<file path="config.mk">
export PLATFORM = asap7
export DESIGN_NAME = ram_dp
export DESIGN_NICKNAME = d
export VERILOG_FILES = /design/src/rtl/ram_dp.sv
export SDC_FILE = /design/constraint.sdc
export NUM_CORES = 1
export LEC_CHECK = 0
export BUFFER_PORTS_ARGS = -buffer_cell BUFx2_ASAP7_75t_R
export CORE_MARGIN = 1
export CORE_UTILIZATION = 45
export CORNER = WC
export DETAILED_ROUTE_END_ITERATION = 6
export GPL_TIMING_DRIVEN = 1
export PLACE_DENSITY = 0.64
export SLEW_MARGIN = 20
export SYNTH_ARGS = -nofsm -noshare
export SYNTH_HDL_FRONTEND = slang
export SYNTH_SLANG_ARGS = --single-unit
</file>
<file path="constraint.sdc">
# times in ps, capacitances in fF
create_clock -name clock -period 490 [get_ports clock]
set_input_delay 98 -clock clock [delete_from_list [all_inputs] [get_ports clock]]
set_output_delay 98 -clock clock [all_outputs]
set_load 2 [all_outputs]
</file>
<file path="src/rtl/ram_dp.sv">
`timescale 1ns/1ps
`default_nettype none
//============================================================================
// Module      : ram_dp
// Description : Simple dual-port RAM with one write port and one read port
//               that share a single clock. The read port is registered, so
//               data appears one clock after the read edge. The storage is
//               built from flops because reset must clear every word at once.
//
// Ports
//   clock      in   rising-edge clock for all sequential logic
//   RESET_N    in   asynchronous active-low reset; clears storage and data_out
//   data_in    in   [DATA_W-1:0] write data
//   wren       in   write enable, active-high
//   rden       in   read enable, active-high
//   wraddress  in   [ADDR_W-1:0] write address
//   rdaddress  in   [ADDR_W-1:0] read address
//   data_out   out  [DATA_W-1:0] registered read data
//   mem        out  [DATA_W-1:0] x DEPTH live view of every storage word
//
// Revision    : 1.0 - initial release
//============================================================================
module ram_dp #(
    parameter int DATA_W = 8,
    parameter int DEPTH  = 32,
    parameter int ADDR_W = 5
) (
    input  logic              clock,
    input  logic              RESET_N,
    input  logic [DATA_W-1:0] data_in,
    input  logic              wren,
    input  logic              rden,
    input  logic [ADDR_W-1:0] wraddress,
    input  logic [ADDR_W-1:0] rdaddress,
    output logic [DATA_W-1:0] data_out,
    output logic [DATA_W-1:0] mem [DEPTH]
);

    logic [DATA_W-1:0] r_store [DEPTH];
    logic [DATA_W-1:0] r_rd_data;

    // One register per word so the asynchronous reset can clear the whole
    // array in the same instant without a clocked sweep.
    generate
        for (genvar gi = 0; gi < DEPTH; gi++) begin : g_word
            logic w_hit;
            assign w_hit = wren && (wraddress == ADDR_W'(gi));

            always_ff @(posedge clock or negedge RESET_N) begin
                if (!RESET_N) begin
                    r_store[gi] <= '0;
                end else if (w_hit) begin
                    r_store[gi] <= data_in;
                end
            end

            assign mem[gi] = r_store[gi];
        end
    endgenerate

    // The read samples the array before the same edge's write lands, which
    // gives old-data behaviour on a same-address collision.
    always_ff @(posedge clock or negedge RESET_N) begin
        if (!RESET_N) begin
            r_rd_data <= '0;
        end else if (rden) begin
            r_rd_data <= r_store[rdaddress];
        end
    end

    assign data_out = r_rd_data;

endmodule
`default_nettype wire

</file>
* Yosys cells after proc, flatten, opt, wreduce, memory -nomap -nowiden
Cells that the tools add are included.
** Storage, ports and cells
- Bits in registers :: 264
- Bits of input ports :: 22
- Output and inout bits :: 264
** Operators by class
- Reduce and logical (&&, ||, !) cells :: 33
- Equal/unequal tests :: 31
- Mux-type cells :: 3
- Bitwise gates (word level) :: 1
- Magnitude comparators :: 1
** Operator list (count)
- $eq A5 B5 Y1 const B :: 16
- $bmux W8 S5 :: 1
- $eq A5 B4 Y1 const B :: 8
- $logic_and A1 B1 Y1 :: 32
- $eq A5 B3 Y1 const B :: 4
- $mux W8 :: 2
- $eq A5 B2 Y1 const B :: 2
- $ge A6 B6 Y1 const B :: 1
- $not A5 Y6 :: 1
- $eq A5 B1 Y1 const B :: 1
- $logic_not A5 Y1 :: 1

* Logic depth before layout (Yosys ltp)
Gate-level depths: netlist (run 1).
- Depth in word-level cells :: 4
- Depth in mapped cells :: 8
- Depth with buffers taken out :: 6

* Worst setup path after synthesis (run 1)
Ideal clock, no wire load.
- Path type :: input to register
- Start point :: input port rdaddress[1]
- End point :: register r_rd_data[1] (netlist: data_out[1])
- Data arrival time :: 412.3 ps
- Stages :: 8
- Path slack :: 65.6 ps
- Path buffers :: 2
- Data required time :: 477.8 ps
- Cells stage by stage :: BUFx6f -> INVx3 -> AND2x4 -> BUFx3 -> OA211x2 -> OR4x1 -> AO222x2 -> OA22x2
** Between the ends
- Cells in the longest elaborated chain, start to end :: 4
** RTL lines
- start: declaration :: RTL line 34 : input logic [ADDR_W-1:0] rdaddress,
- $not A5 Y6 (not written as such) :: RTL line 67 : r_rd_data <= r_store[rdaddress];
- $bmux W8 S5 :: RTL line 67
- $mux W8 (not written as such) (2 in a row) :: RTL line 67
- end signal: assignment :: RTL line 67
- end: declaration :: RTL line 40 : logic [DATA_W-1:0] r_rd_data;
No other way between the ends. The select of a mux whose other input is x is not followed.
A chain may end at the register's enable or synchronous reset.

* Worst setup path after layout (run 1)
- Start point :: register r_store, in the netlist mem[233]
- End point :: output port mem[233] (netlist bit)
** RTL lines
- start: declaration :: RTL line 39 : logic [DATA_W-1:0] r_store [DEPTH];
- start signal: indexed assignment :: RTL line 53 : r_store[gi] <= data_in;
- end: declaration :: RTL line 36 : output logic [DATA_W-1:0] mem [DEPTH]
No word-level cell between the ends.

==> metrics.cfg, run 1 <==
[min_path]
worstHoldPathType = in2async

[clock_tree]
post_cts_resized = 0
cts_tree = done
cts-htree-levels = 1
cts.sinks = 264
clk_path_buf_depth = 3
cts.clk_slew.worst_paths_ps = 29
cts_made_buffers = 17
root_buffer = BUFx8
postCtsSetupRepairBufs = 0
clk_latency_ps = 125

[route]
vias = 17470
via_per_inst = 7.73
wl_per_cell_um = 2.96
drt_iter0_drc = 576
postRouteWirelength_um = 6690
first_pass_iters = 4
drc = 0
ant_nets = 0

[cells_and_area]
fin_area_um2 = 249
fin_cells = 2259
nFillCells = 2563
nNetsFinal = 2114
antenna_cells = 0
drive_gt1_frac = 0.287
area_growth_pct = 19.8

[synthesis]
synth_xor_area_frac = 0
ys_ff_latch = 264
synth_top_flop_cell = DFFASRHQNx1
synthAdderAreaFrac = 0
synth_cells = 1576
synth_area_leaders = DFFASRHQNx1, AO21x1, NAND2x1
ys_warn_count = 1
synth-async-reset-ratio = 1.00
synth_top_area_share = 0.482
yosys.area.top_type = DFFASRHQNx1
netlist_area_um2 = 208
yosysSeqAreaShare = 0.482
synth-compound-area-share = 0.224
synth_comb_area_leader = compound AO/OA/AOI/OAI gates
yosysMostFrequentCell = AO21x1
ys_types = 28
synth_common_cells = AO21x1, INVx1, DFFASRHQNx1
syn_avg_cell_area_um2 = 0.132
synth-simple-area-share = 0.184

[power]
irDropWorstVdd_uv = 3850
p_int_uw = 1060
p_switching_uw = 585
p_seq_frac = 0.404
p_comb_frac = 0.364
total_power_uw = 1650
swShare = 0.356
clockPowerShare = 0.232
power-per-cell-area_mw_per_mm2 = 6620
p_leak_uw = 2.32

[worst_setup_path]
crit_cells = 2
cp_max_fo = 2
cp_top_family = flip-flops
critPathKind = reg2out
reg2reg_slack_ps = 97
reg2reg_depth = 6
worstSetupStartpointType = flop
reg2reg_from = mem[137]
path_cells = INVx1 > BUFx2
cp_num_buf_inv = 2
critPathCapture = mem[233]
startpoint = mem[233]
crit_path_end_kind = output port
arrival_ps = 314
critical-path-max-stage-delay_ps = 112
critPathSlowestCell = DFFASRHQNx1
timing.rr.end = data_out[1]
crit_required_ps = 392

[timing]
fin_worst_skew_ps = 14.2
finalHoldViolations = 0
fin_crit_sh = 0.841
timing.fmax_mhz = 2430
setup_violations = 0
slew_viol_final = 0
tightest_slew_ps = 193
grt_setup_unrepaired = no
slew_headroom = 0.398
layout_min_cycle_time_ps = 412

[floorplan]
coreArea_um2 = 457
die_h_um = 23.5
ios = 286
die_x_um = 23.5
num_rows = 79
initial_core_util = 0.454
die_area_um2 = 551

[placed_design]
io_buffers = 285
hpwl_um = 5000
placedCellCount = 2228
gp_congestion = 0.636
place_area_um2 = 242

[job]
maxCapViolations = 0

[global_routing]
grt_pass1_wl_um = 9530
track_usage = 0.141
grt_start_max_net_pins = 67
grt-ovfl-total = 0
first_global_vias = 14583

[run_status]
status = finished, final reports clean

metal layers:
metal	wire length [um]	part of all wire	GRT usage	vias up
M7	0	0	0	-
M6	0	0	0	0
M5	235	0.035	0.0288	0
M4	1010	0.15	0.0421	218
M3	3050	0.46	0.266	1655
M2	2400	0.36	0.361	9699
M1	-	-	-	5898
worst reg2reg max path, delay by kind of cell, from the launching register on:
kind	cells	stage delay [ps]
simple gates	2	72
flops	1	106
compound gates	4	197
layout make-up:
class	instances	area, um2	share of cell area
clock inverters	3	0.350	0.00141
inverters	277	12.2	0.0490
well taps	158	4.61	0.0185
repair buffers	365	29.1	0.117
multi-input cells	903	84.8	0.341
clock buffers	25	5.99	0.0241
tie cells	264	11.5	0.0464
flip-flops and latches	264	100	0.402
logic make-up after synthesis:
logic type / after synthesis
AO/OA/AOI/OAI: 481
flip-flops: 264
buffers and inverters: 408
AND/OR/NAND/NOR: 422
other: 1
power by group through the flow:
stage | registers (uW) | clock network (uW) | logic, uW
5_1_grt | 670 | 397 | 627
6_report | 665 | 382 | 599
3_5_place_dp | 671 | 0 | 596
4_1_cts | 663 | 382 | 599
3_3_place_gp | 671 | 0 | 594
2_1_floorplan | 653 | 0 | 395
registers in the layout, indices dropped and copies added (netlist names):
name / count
data_out: 8
mem: 256
cell usage in the layout (no fill, tap or decap):
cell type / instances
INVx11: 1
AO21x1: 289
INVx2: 2
BUFx6f: 21
OR3x1: 1
AOI211x1: 1
AND5x1: 7
NAND2x1: 151
BUFx10: 5
AND2x4: 4
OA21x2: 89
OA22x2: 1
INVx1: 274
AND3x1: 77
AO222x2: 1
OR5x1: 6
AND2x2: 10
OA211x2: 99
BUFx2: 320
OAI21x1: 1
AND4x1: 21
BUFx16f: 14
INVx4: 1
DFFASRHQNx1: 264
BUFx8: 5
OR4x1: 30
BUFx3: 19
NOR2x1: 113
OR2x2: 2
INVx3: 2
TIEHIx1: 264
BUFx5: 6
metrics by stage:
stage | hold slack (ps) | worst slack [ps] | TNS (ps) | util
floorplan | 69.8 | 65.6 | 0 | -
global placement | 103 | -2.59 | -2.59 | 0.529
detailed placement | 103 | -4.09 | -4.29 | 0.529
CTS | 19.7 | 77.5 | 0 | 0.543
global route | 11.7 | 67.4 | 0 | 0.544
finish | 13.1 | 77.8 | 0 | 0.544
worst min path at each step:
stage | slack, ps | start | cells past startpoint | end
after floorplan | 70 | RESET_N | 0 | data_out[0]
after global placement | 103 | mem[157] | 2 | mem[157]
after detailed placement | 103 | mem[250] | 2 | mem[250]
after CTS | 20 | RESET_N | 2 | mem[61]
after global routing | 12 | RESET_N | 2 | mem[62]
final | 13 | RESET_N | 2 | mem[61]
what timing repair did:
action | 4_1_cts | 5_1_grt
hold buffers | 1 | 0
endpoints found under the setup margin | 0 | 0
hold endpoints to repair | 14 | 0
No activity file was read; power rests on OpenSTA's default activity.
==> inputs of run 2 (changes only) <==
--- a/config.mk
+++ b/config.mk
@@ -11,7 +11,7 @@
 export CORNER = WC
 export DETAILED_ROUTE_END_ITERATION = 6
 export GPL_TIMING_DRIVEN = 1
-export PLACE_DENSITY = 0.64
+export PLACE_DENSITY = 0.66
 export SLEW_MARGIN = 20
 export SYNTH_ARGS = -nofsm -noshare
 export SYNTH_HDL_FRONTEND = slang
==> constraint.sdc (replaced) <==
# times in ps, capacitances in fF
create_clock -name clock -period 370 [get_ports clock]
set_input_delay 74 -clock clock [delete_from_list [all_inputs] [get_ports clock]]
set_output_delay 74 -clock clock [all_outputs]
set_load 2 [all_outputs]
==> run 2 against run 1 <==
Compared with the run above:
- sequential power up 28%
- the flow now finishes with violations (negative setup slack)
- power increased by 48%
- largest power group is now combinational cells
- first-iteration DRC count shrank 1.7%
- core utilization increased by 6.9 points
- die area did not move
- final cell count increased by 14%
- clock skew down 3.5 ps
- critical path depth grew 5
- sequential share of layout area fell by 4.5 points
- hold slack worse by 10 ps
==> metrics.cfg, run 2 (synthesis results as in run 1) <==
[floorplan]
die_h_um = 23.5
die_x_um = 23.5
coreArea_um2 = 457
initial_core_util = 0.454
num_rows = 79
ios = 286
die_area_um2 = 551

[timing]
slew_viol_final = 0
tns_ps = -119
layout_min_cycle_time_ps = 389
fin_crit_sh = 1.05
grt_setup_unrepaired = yes
setup_slack_ps = -19.1
tightest_slew_ps = 121
finalHoldViolations = 0
timing.fmax_mhz = 2570
fin_worst_skew_ps = 10.8
setup_violations = 17
slew_headroom = 0.620

[route]
drt_iter0_drc = 566
drc = 0
ant_nets = 0
via_per_inst = 7.36
first_pass_iters = 4
wl_per_cell_um = 2.70
postRouteWirelength_um = 6950
vias = 18918

[cells_and_area]
nFillCells = 2522
layout_commonest_cell = BUFx2
largest_register_ffs = 256
layout_common_cells = BUFx2, AO21x1, DFFASRHQNx1, TIEHIx1, INVx1
fin_cells = 2571
drive_gt1_frac = 0.426
nNetsFinal = 2427
area_growth_pct = 35.0
antenna_cells = 0

[placed_design]
gp_congestion = 0.613
dp_slack_ps = -74.0
hpwl_um = 5150
io_buffers = 285
placedCellCount = 2313

[clock_tree]
cts-htree-levels = 1
cts_tree = done
root_buffer = BUFx8
clk_path_buf_depth = 3
cts_made_buffers = 16
cts.sinks = 264
clk_latency_ps = 124
cts.clk_slew.worst_paths_ps = 25

[power]
irDropWorstVdd_uv = 4650
power-per-cell-area_mw_per_mm2 = 8710
p_leak_uw = 2.94

[worst_setup_path]
worstSetupStartpointType = flop
crit_path_end_kind = flop
cp_max_fo = 2
critPathKind = reg2reg
arrival_ps = 498
crit_required_ps = 479

[run_status]
status = finished, violations left
violations = negative setup slack

[min_path]
worstHoldPathType = in2reg

[global_routing]
grt_start_max_net_pins = 47
first_global_vias = 15789
grt-ovfl-total = 0
grt_pass1_wl_um = 9830
track_usage = 0.144

[job]
maxCapViolations = 0

-- run 2: changes by cell type in the layout (fill, tap and decap cells not counted), moves of 3 or more --
cell    previous run  this run
INVx2              2       113
BUFx6f            21        95
INVx1            274       160
BUFx8              5        10
BUFx3             19       128
BUFx10             5         2
BUFx2            320       449
-- run 2: per-layer routing --
metal | vias to the layer above | GRT usage | wire (um)
M1 | 6523 | - | -
M5 | 6 | 0.0280 | 199
M4 | 244 | 0.0442 | 1160
M6 | 2 | 0 | 1
M3 | 1849 | 0.285 | 3300
M7 | - | 0 | 0
M2 | 10294 | 0.353 | 2290
-- run 2: power breakdown --
group	internal, uW	leakage, uW	switching (uW)
Combinational	558	2.17	519
Clock	275	0.134	234
Sequential	767	0.640	85.9
Total	1600	2.94	839
-- run 2: critical path, cell delays in order (launching register included) --
cell and delay, ps:
DFFASRHQNx1 89, BUFx3 35, NAND2x1 13, OA211x2 55, AO21x1 39, OR4x1 69
AND5x1 41, AO21x1 33
-- run 2: layout make-up --
cell class | count | area (um2) | area share
Clock inverter | 1 | 0.0875 | 0.000312
Multi-Input combinational cell | 903 | 85.0 | 0.303
Sequential cell | 264 | 100 | 0.357
Tap cell | 158 | 4.61 | 0.0164
Inverter | 277 | 13.9 | 0.0497
Clock buffer | 25 | 6.27 | 0.0224
Timing Repair Buffer | 679 | 58.9 | 0.210
Tie cell | 264 | 11.5 | 0.0412
-- run 2: repair_timing --
| item | CTS | global route |
|---|---|---|
| setup buffers | 136 | 101 |
| hold endpoints to repair | 47 | 0 |
| endpoints found under the setup margin | 146 | 191 |
| pin swaps | 12 | 16 |
| hold buffers | 3 | 0 |
-- run 2: path summary, 6_finish.rpt --
kind                                  from     endpoint  slack (ps)  depth (start not counted)
worst max-delay path              mem[180]  data_out[4]         -19                          7
worst min-delay path            data_in[7]     mem[215]           3                          2
worst max register to register    mem[180]  data_out[4]         -19                          7
worst min register to register    mem[156]     mem[156]         105                          2
max in group asynchronous          RESET_N     mem[197]         284                          3
min in group asynchronous          RESET_N     mem[123]          25                          3
-- run 2: per-stage QoR --
stage | power, uW | hold WS, ps | utilization | cell area (um2)
6_report | 2440 | 3.08 | 0.613 | 280
5_1_grt | 2510 | 1.54 | 0.613 | 280
4_1_cts | 2340 | 1.54 | 0.591 | 270
3_5_place_dp | 1720 | 102 | 0.548 | 251
3_3_place_gp | 1720 | 102 | 0.548 | 251
2_1_floorplan | 1390 | 45.8 | - | 221
==> inputs of run 3 (changes only) <==
--- a/config.mk
+++ b/config.mk
@@ -9,6 +9,7 @@
 export CORE_MARGIN = 1
 export CORE_UTILIZATION = 45
 export CORNER = WC
+export CTS_BUF_LIST = BUFx8_ASAP7_75t_R
 export DETAILED_ROUTE_END_ITERATION = 6
 export GPL_TIMING_DRIVEN = 1
 export PLACE_DENSITY = 0.66
==> run 3 against run 2 <==
Compared with the run above:
- the run still ends with negative setup slack unresolved
- clock-buffer cell count rose by 17
- core utilization shrank 0.099 points
- clock skew is 2.6 ps lower
- hold slack better by 6.2 ps
- global-route usage up 0.13 points
- register-to-register slack better by 2 ps
- fmax grew 0.57%
- flip-flop and latch count is the same
- largest power group unchanged
- clock power rose by 9.6%
==> metrics.cfg, run 3 (synthesis results as in run 1) <==
[timing]
timing.fmax_mhz = 2580
slew_headroom = 0.631
fin_worst_skew_ps = 8.17
tns_ps = -77.7
setup_slack_ps = -16.9
whs_ps = 9.29
layout_min_cycle_time_ps = 387
setup_violations = 13
slew_viol_final = 0
grt_setup_unrepaired = yes
tightest_slew_ps = 118
fin_crit_sh = 1.05
finalHoldViolations = 0

[route]
vias = 18836
postRouteWirelength_um = 6970
wl_per_cell_um = 2.70
drt_iter0_drc = 541
ant_nets = 0
drc = 0
first_pass_iters = 4
via_per_inst = 7.29

[min_path]
worstHoldPathType = in2async

[worst_setup_path]
reg2reg_depth = 7
critPathSlowestCell = DFFASRHQNx1
reg2reg_slack_ps = -17
arrival_ps = 496
critPathCapture = data_out[4]
critical-path-max-stage-delay_ps = 90
crit_path_end_kind = flop
worstSetupStartpointType = flop
reg2reg_from = mem[180]
crit_cells = 7
timing.rr.end = data_out[4]
startpoint = mem[180]
cp_top_family = compound AO/OA/AOI/OAI gates
path_cells = BUFx3 > NAND2x1 > OA211x2 > AO21x1 > OR4x1 > AND5x1 > AO21x1
critPathKind = reg2reg
crit_top_cell = AO21x1
cp_num_buf_inv = 1
crit_required_ps = 479
cp_max_fo = 2

[global_routing]
first_global_vias = 15791
grt_start_max_net_pins = 37
grt-ovfl-total = 0
grt_pass1_wl_um = 9850
track_usage = 0.146

[placed_design]
hpwl_um = 5150
io_buffers = 285
gp_congestion = 0.613
dp_slack_ps = -74.0

[clock_tree]
cts.clk_slew.worst_paths_ps = 23
cts.sinks = 264
clk_latency_ps = 120
clk_path_buf_depth = 3
cts_made_buffers = 34
cts-htree-levels = 2
cts_tree = done
root_buffer = BUFx8

[floorplan]
coreArea_um2 = 457
die_area_um2 = 551
initial_core_util = 0.454
die_x_um = 23.5
num_rows = 79
ios = 286
die_h_um = 23.5

[cells_and_area]
layout_commonest_cell = BUFx2
largest_register_ffs = 256
drive_gt1_frac = 0.419
area_growth_pct = 34.8
layout_common_cells = BUFx2, AO21x1, DFFASRHQNx1, TIEHIx1, INVx1
nNetsFinal = 2423
antenna_cells = 0

[run_status]
status = finished, violations left
violations = negative setup slack

[power]
power-per-cell-area_mw_per_mm2 = 8810
irDropWorstVdd_uv = 5110
p_leak_uw = 2.91

[job]
maxCapViolations = 0

run 3: changes by cell type in the layout (fill, tap and decap cells not counted), moves of 3 or more:
cell,change
BUFx6f,-4
INVx3,+3
INVx2,-10
BUFx8,+34
INVx1,+25
BUFx3,-21
BUFx16f,-14
run 3: final cells by class:
| cell class | instances | area, um2 |
|---|---|---|
| fillers | 2530 | 177 |
| flip-flops and latches | 264 | 100 |
| multi-input cells | 903 | 85.0 |
| repair buffers | 657 | 56.7 |
| inverters | 277 | 13.7 |
| tie cells | 264 | 11.5 |
| clock buffers | 42 | 7.35 |
| well taps | 158 | 4.61 |
| clock inverters | 18 | 0.962 |
run 3: worst min-delay path by stage:
| stage | startpoint | endpoint | slack (ps) | cells past startpoint |
|---|---|---|---|---|
| 2_1_floorplan | RESET_N | data_out[0] | 46 | 0 |
| 4_1_cts | data_in[0] | mem[176] | 2 | 2 |
| 5_1_grt | data_in[7] | mem[215] | 2 | 2 |
| 3_3_place_gp | RESET_N | mem[36] | 102 | 1 |
| 3_5_place_dp | mem[59] | mem[59] | 102 | 2 |
| 6_report | RESET_N | mem[207] | 9 | 3 |
run 3: what timing repair did:
action                                 CTS  global route
setup buffers                          103           111
hold buffers                             3             1
setup endpoints to repair              115           180
gates resized for setup                121           115
gates cloned                             0             0
endpoints found under the hold margin   46             1
pin swaps                               12            16
run 3: metal layers:
metal / vias up / GRT usage / wire (um)
M6: 0 / 0 / 10
M4: 239 / 0.0471 / 1150
M2: 10234 / 0.354 / 2310
M7: - / 0 / 0
M3: 1826 / 0.282 / 3260
M1: 6531 / - / -
M5: 6 / 0.0357 / 242
run 3: tightest hold or removal path: cells and delay by family:
kind,cells,cell delay [ps]
buffers and inverters,3,86
run 3: stage by stage:
| stage | cell area, um2 | util | std cells | power (uW) |
|---|---|---|---|---|
| floorplan | 221 | - | 1839 | 1390 |
| global placement | 251 | 0.548 | 2313 | 1720 |
| detailed placement | 251 | 0.548 | 2313 | 1720 |
| CTS | 268 | 0.587 | 2469 | 2350 |
| global route | 280 | 0.612 | 2583 | 2540 |
| finish | 280 | 0.612 | 2583 | 2470 |
run 3: where the power goes:
part	total, uW	leakage (uW)	switching (uW)	internal [uW]
Sequential	853	0.640	86.1	767
Clock	558	0.149	249	309
Combinational	1050	2.12	513	539
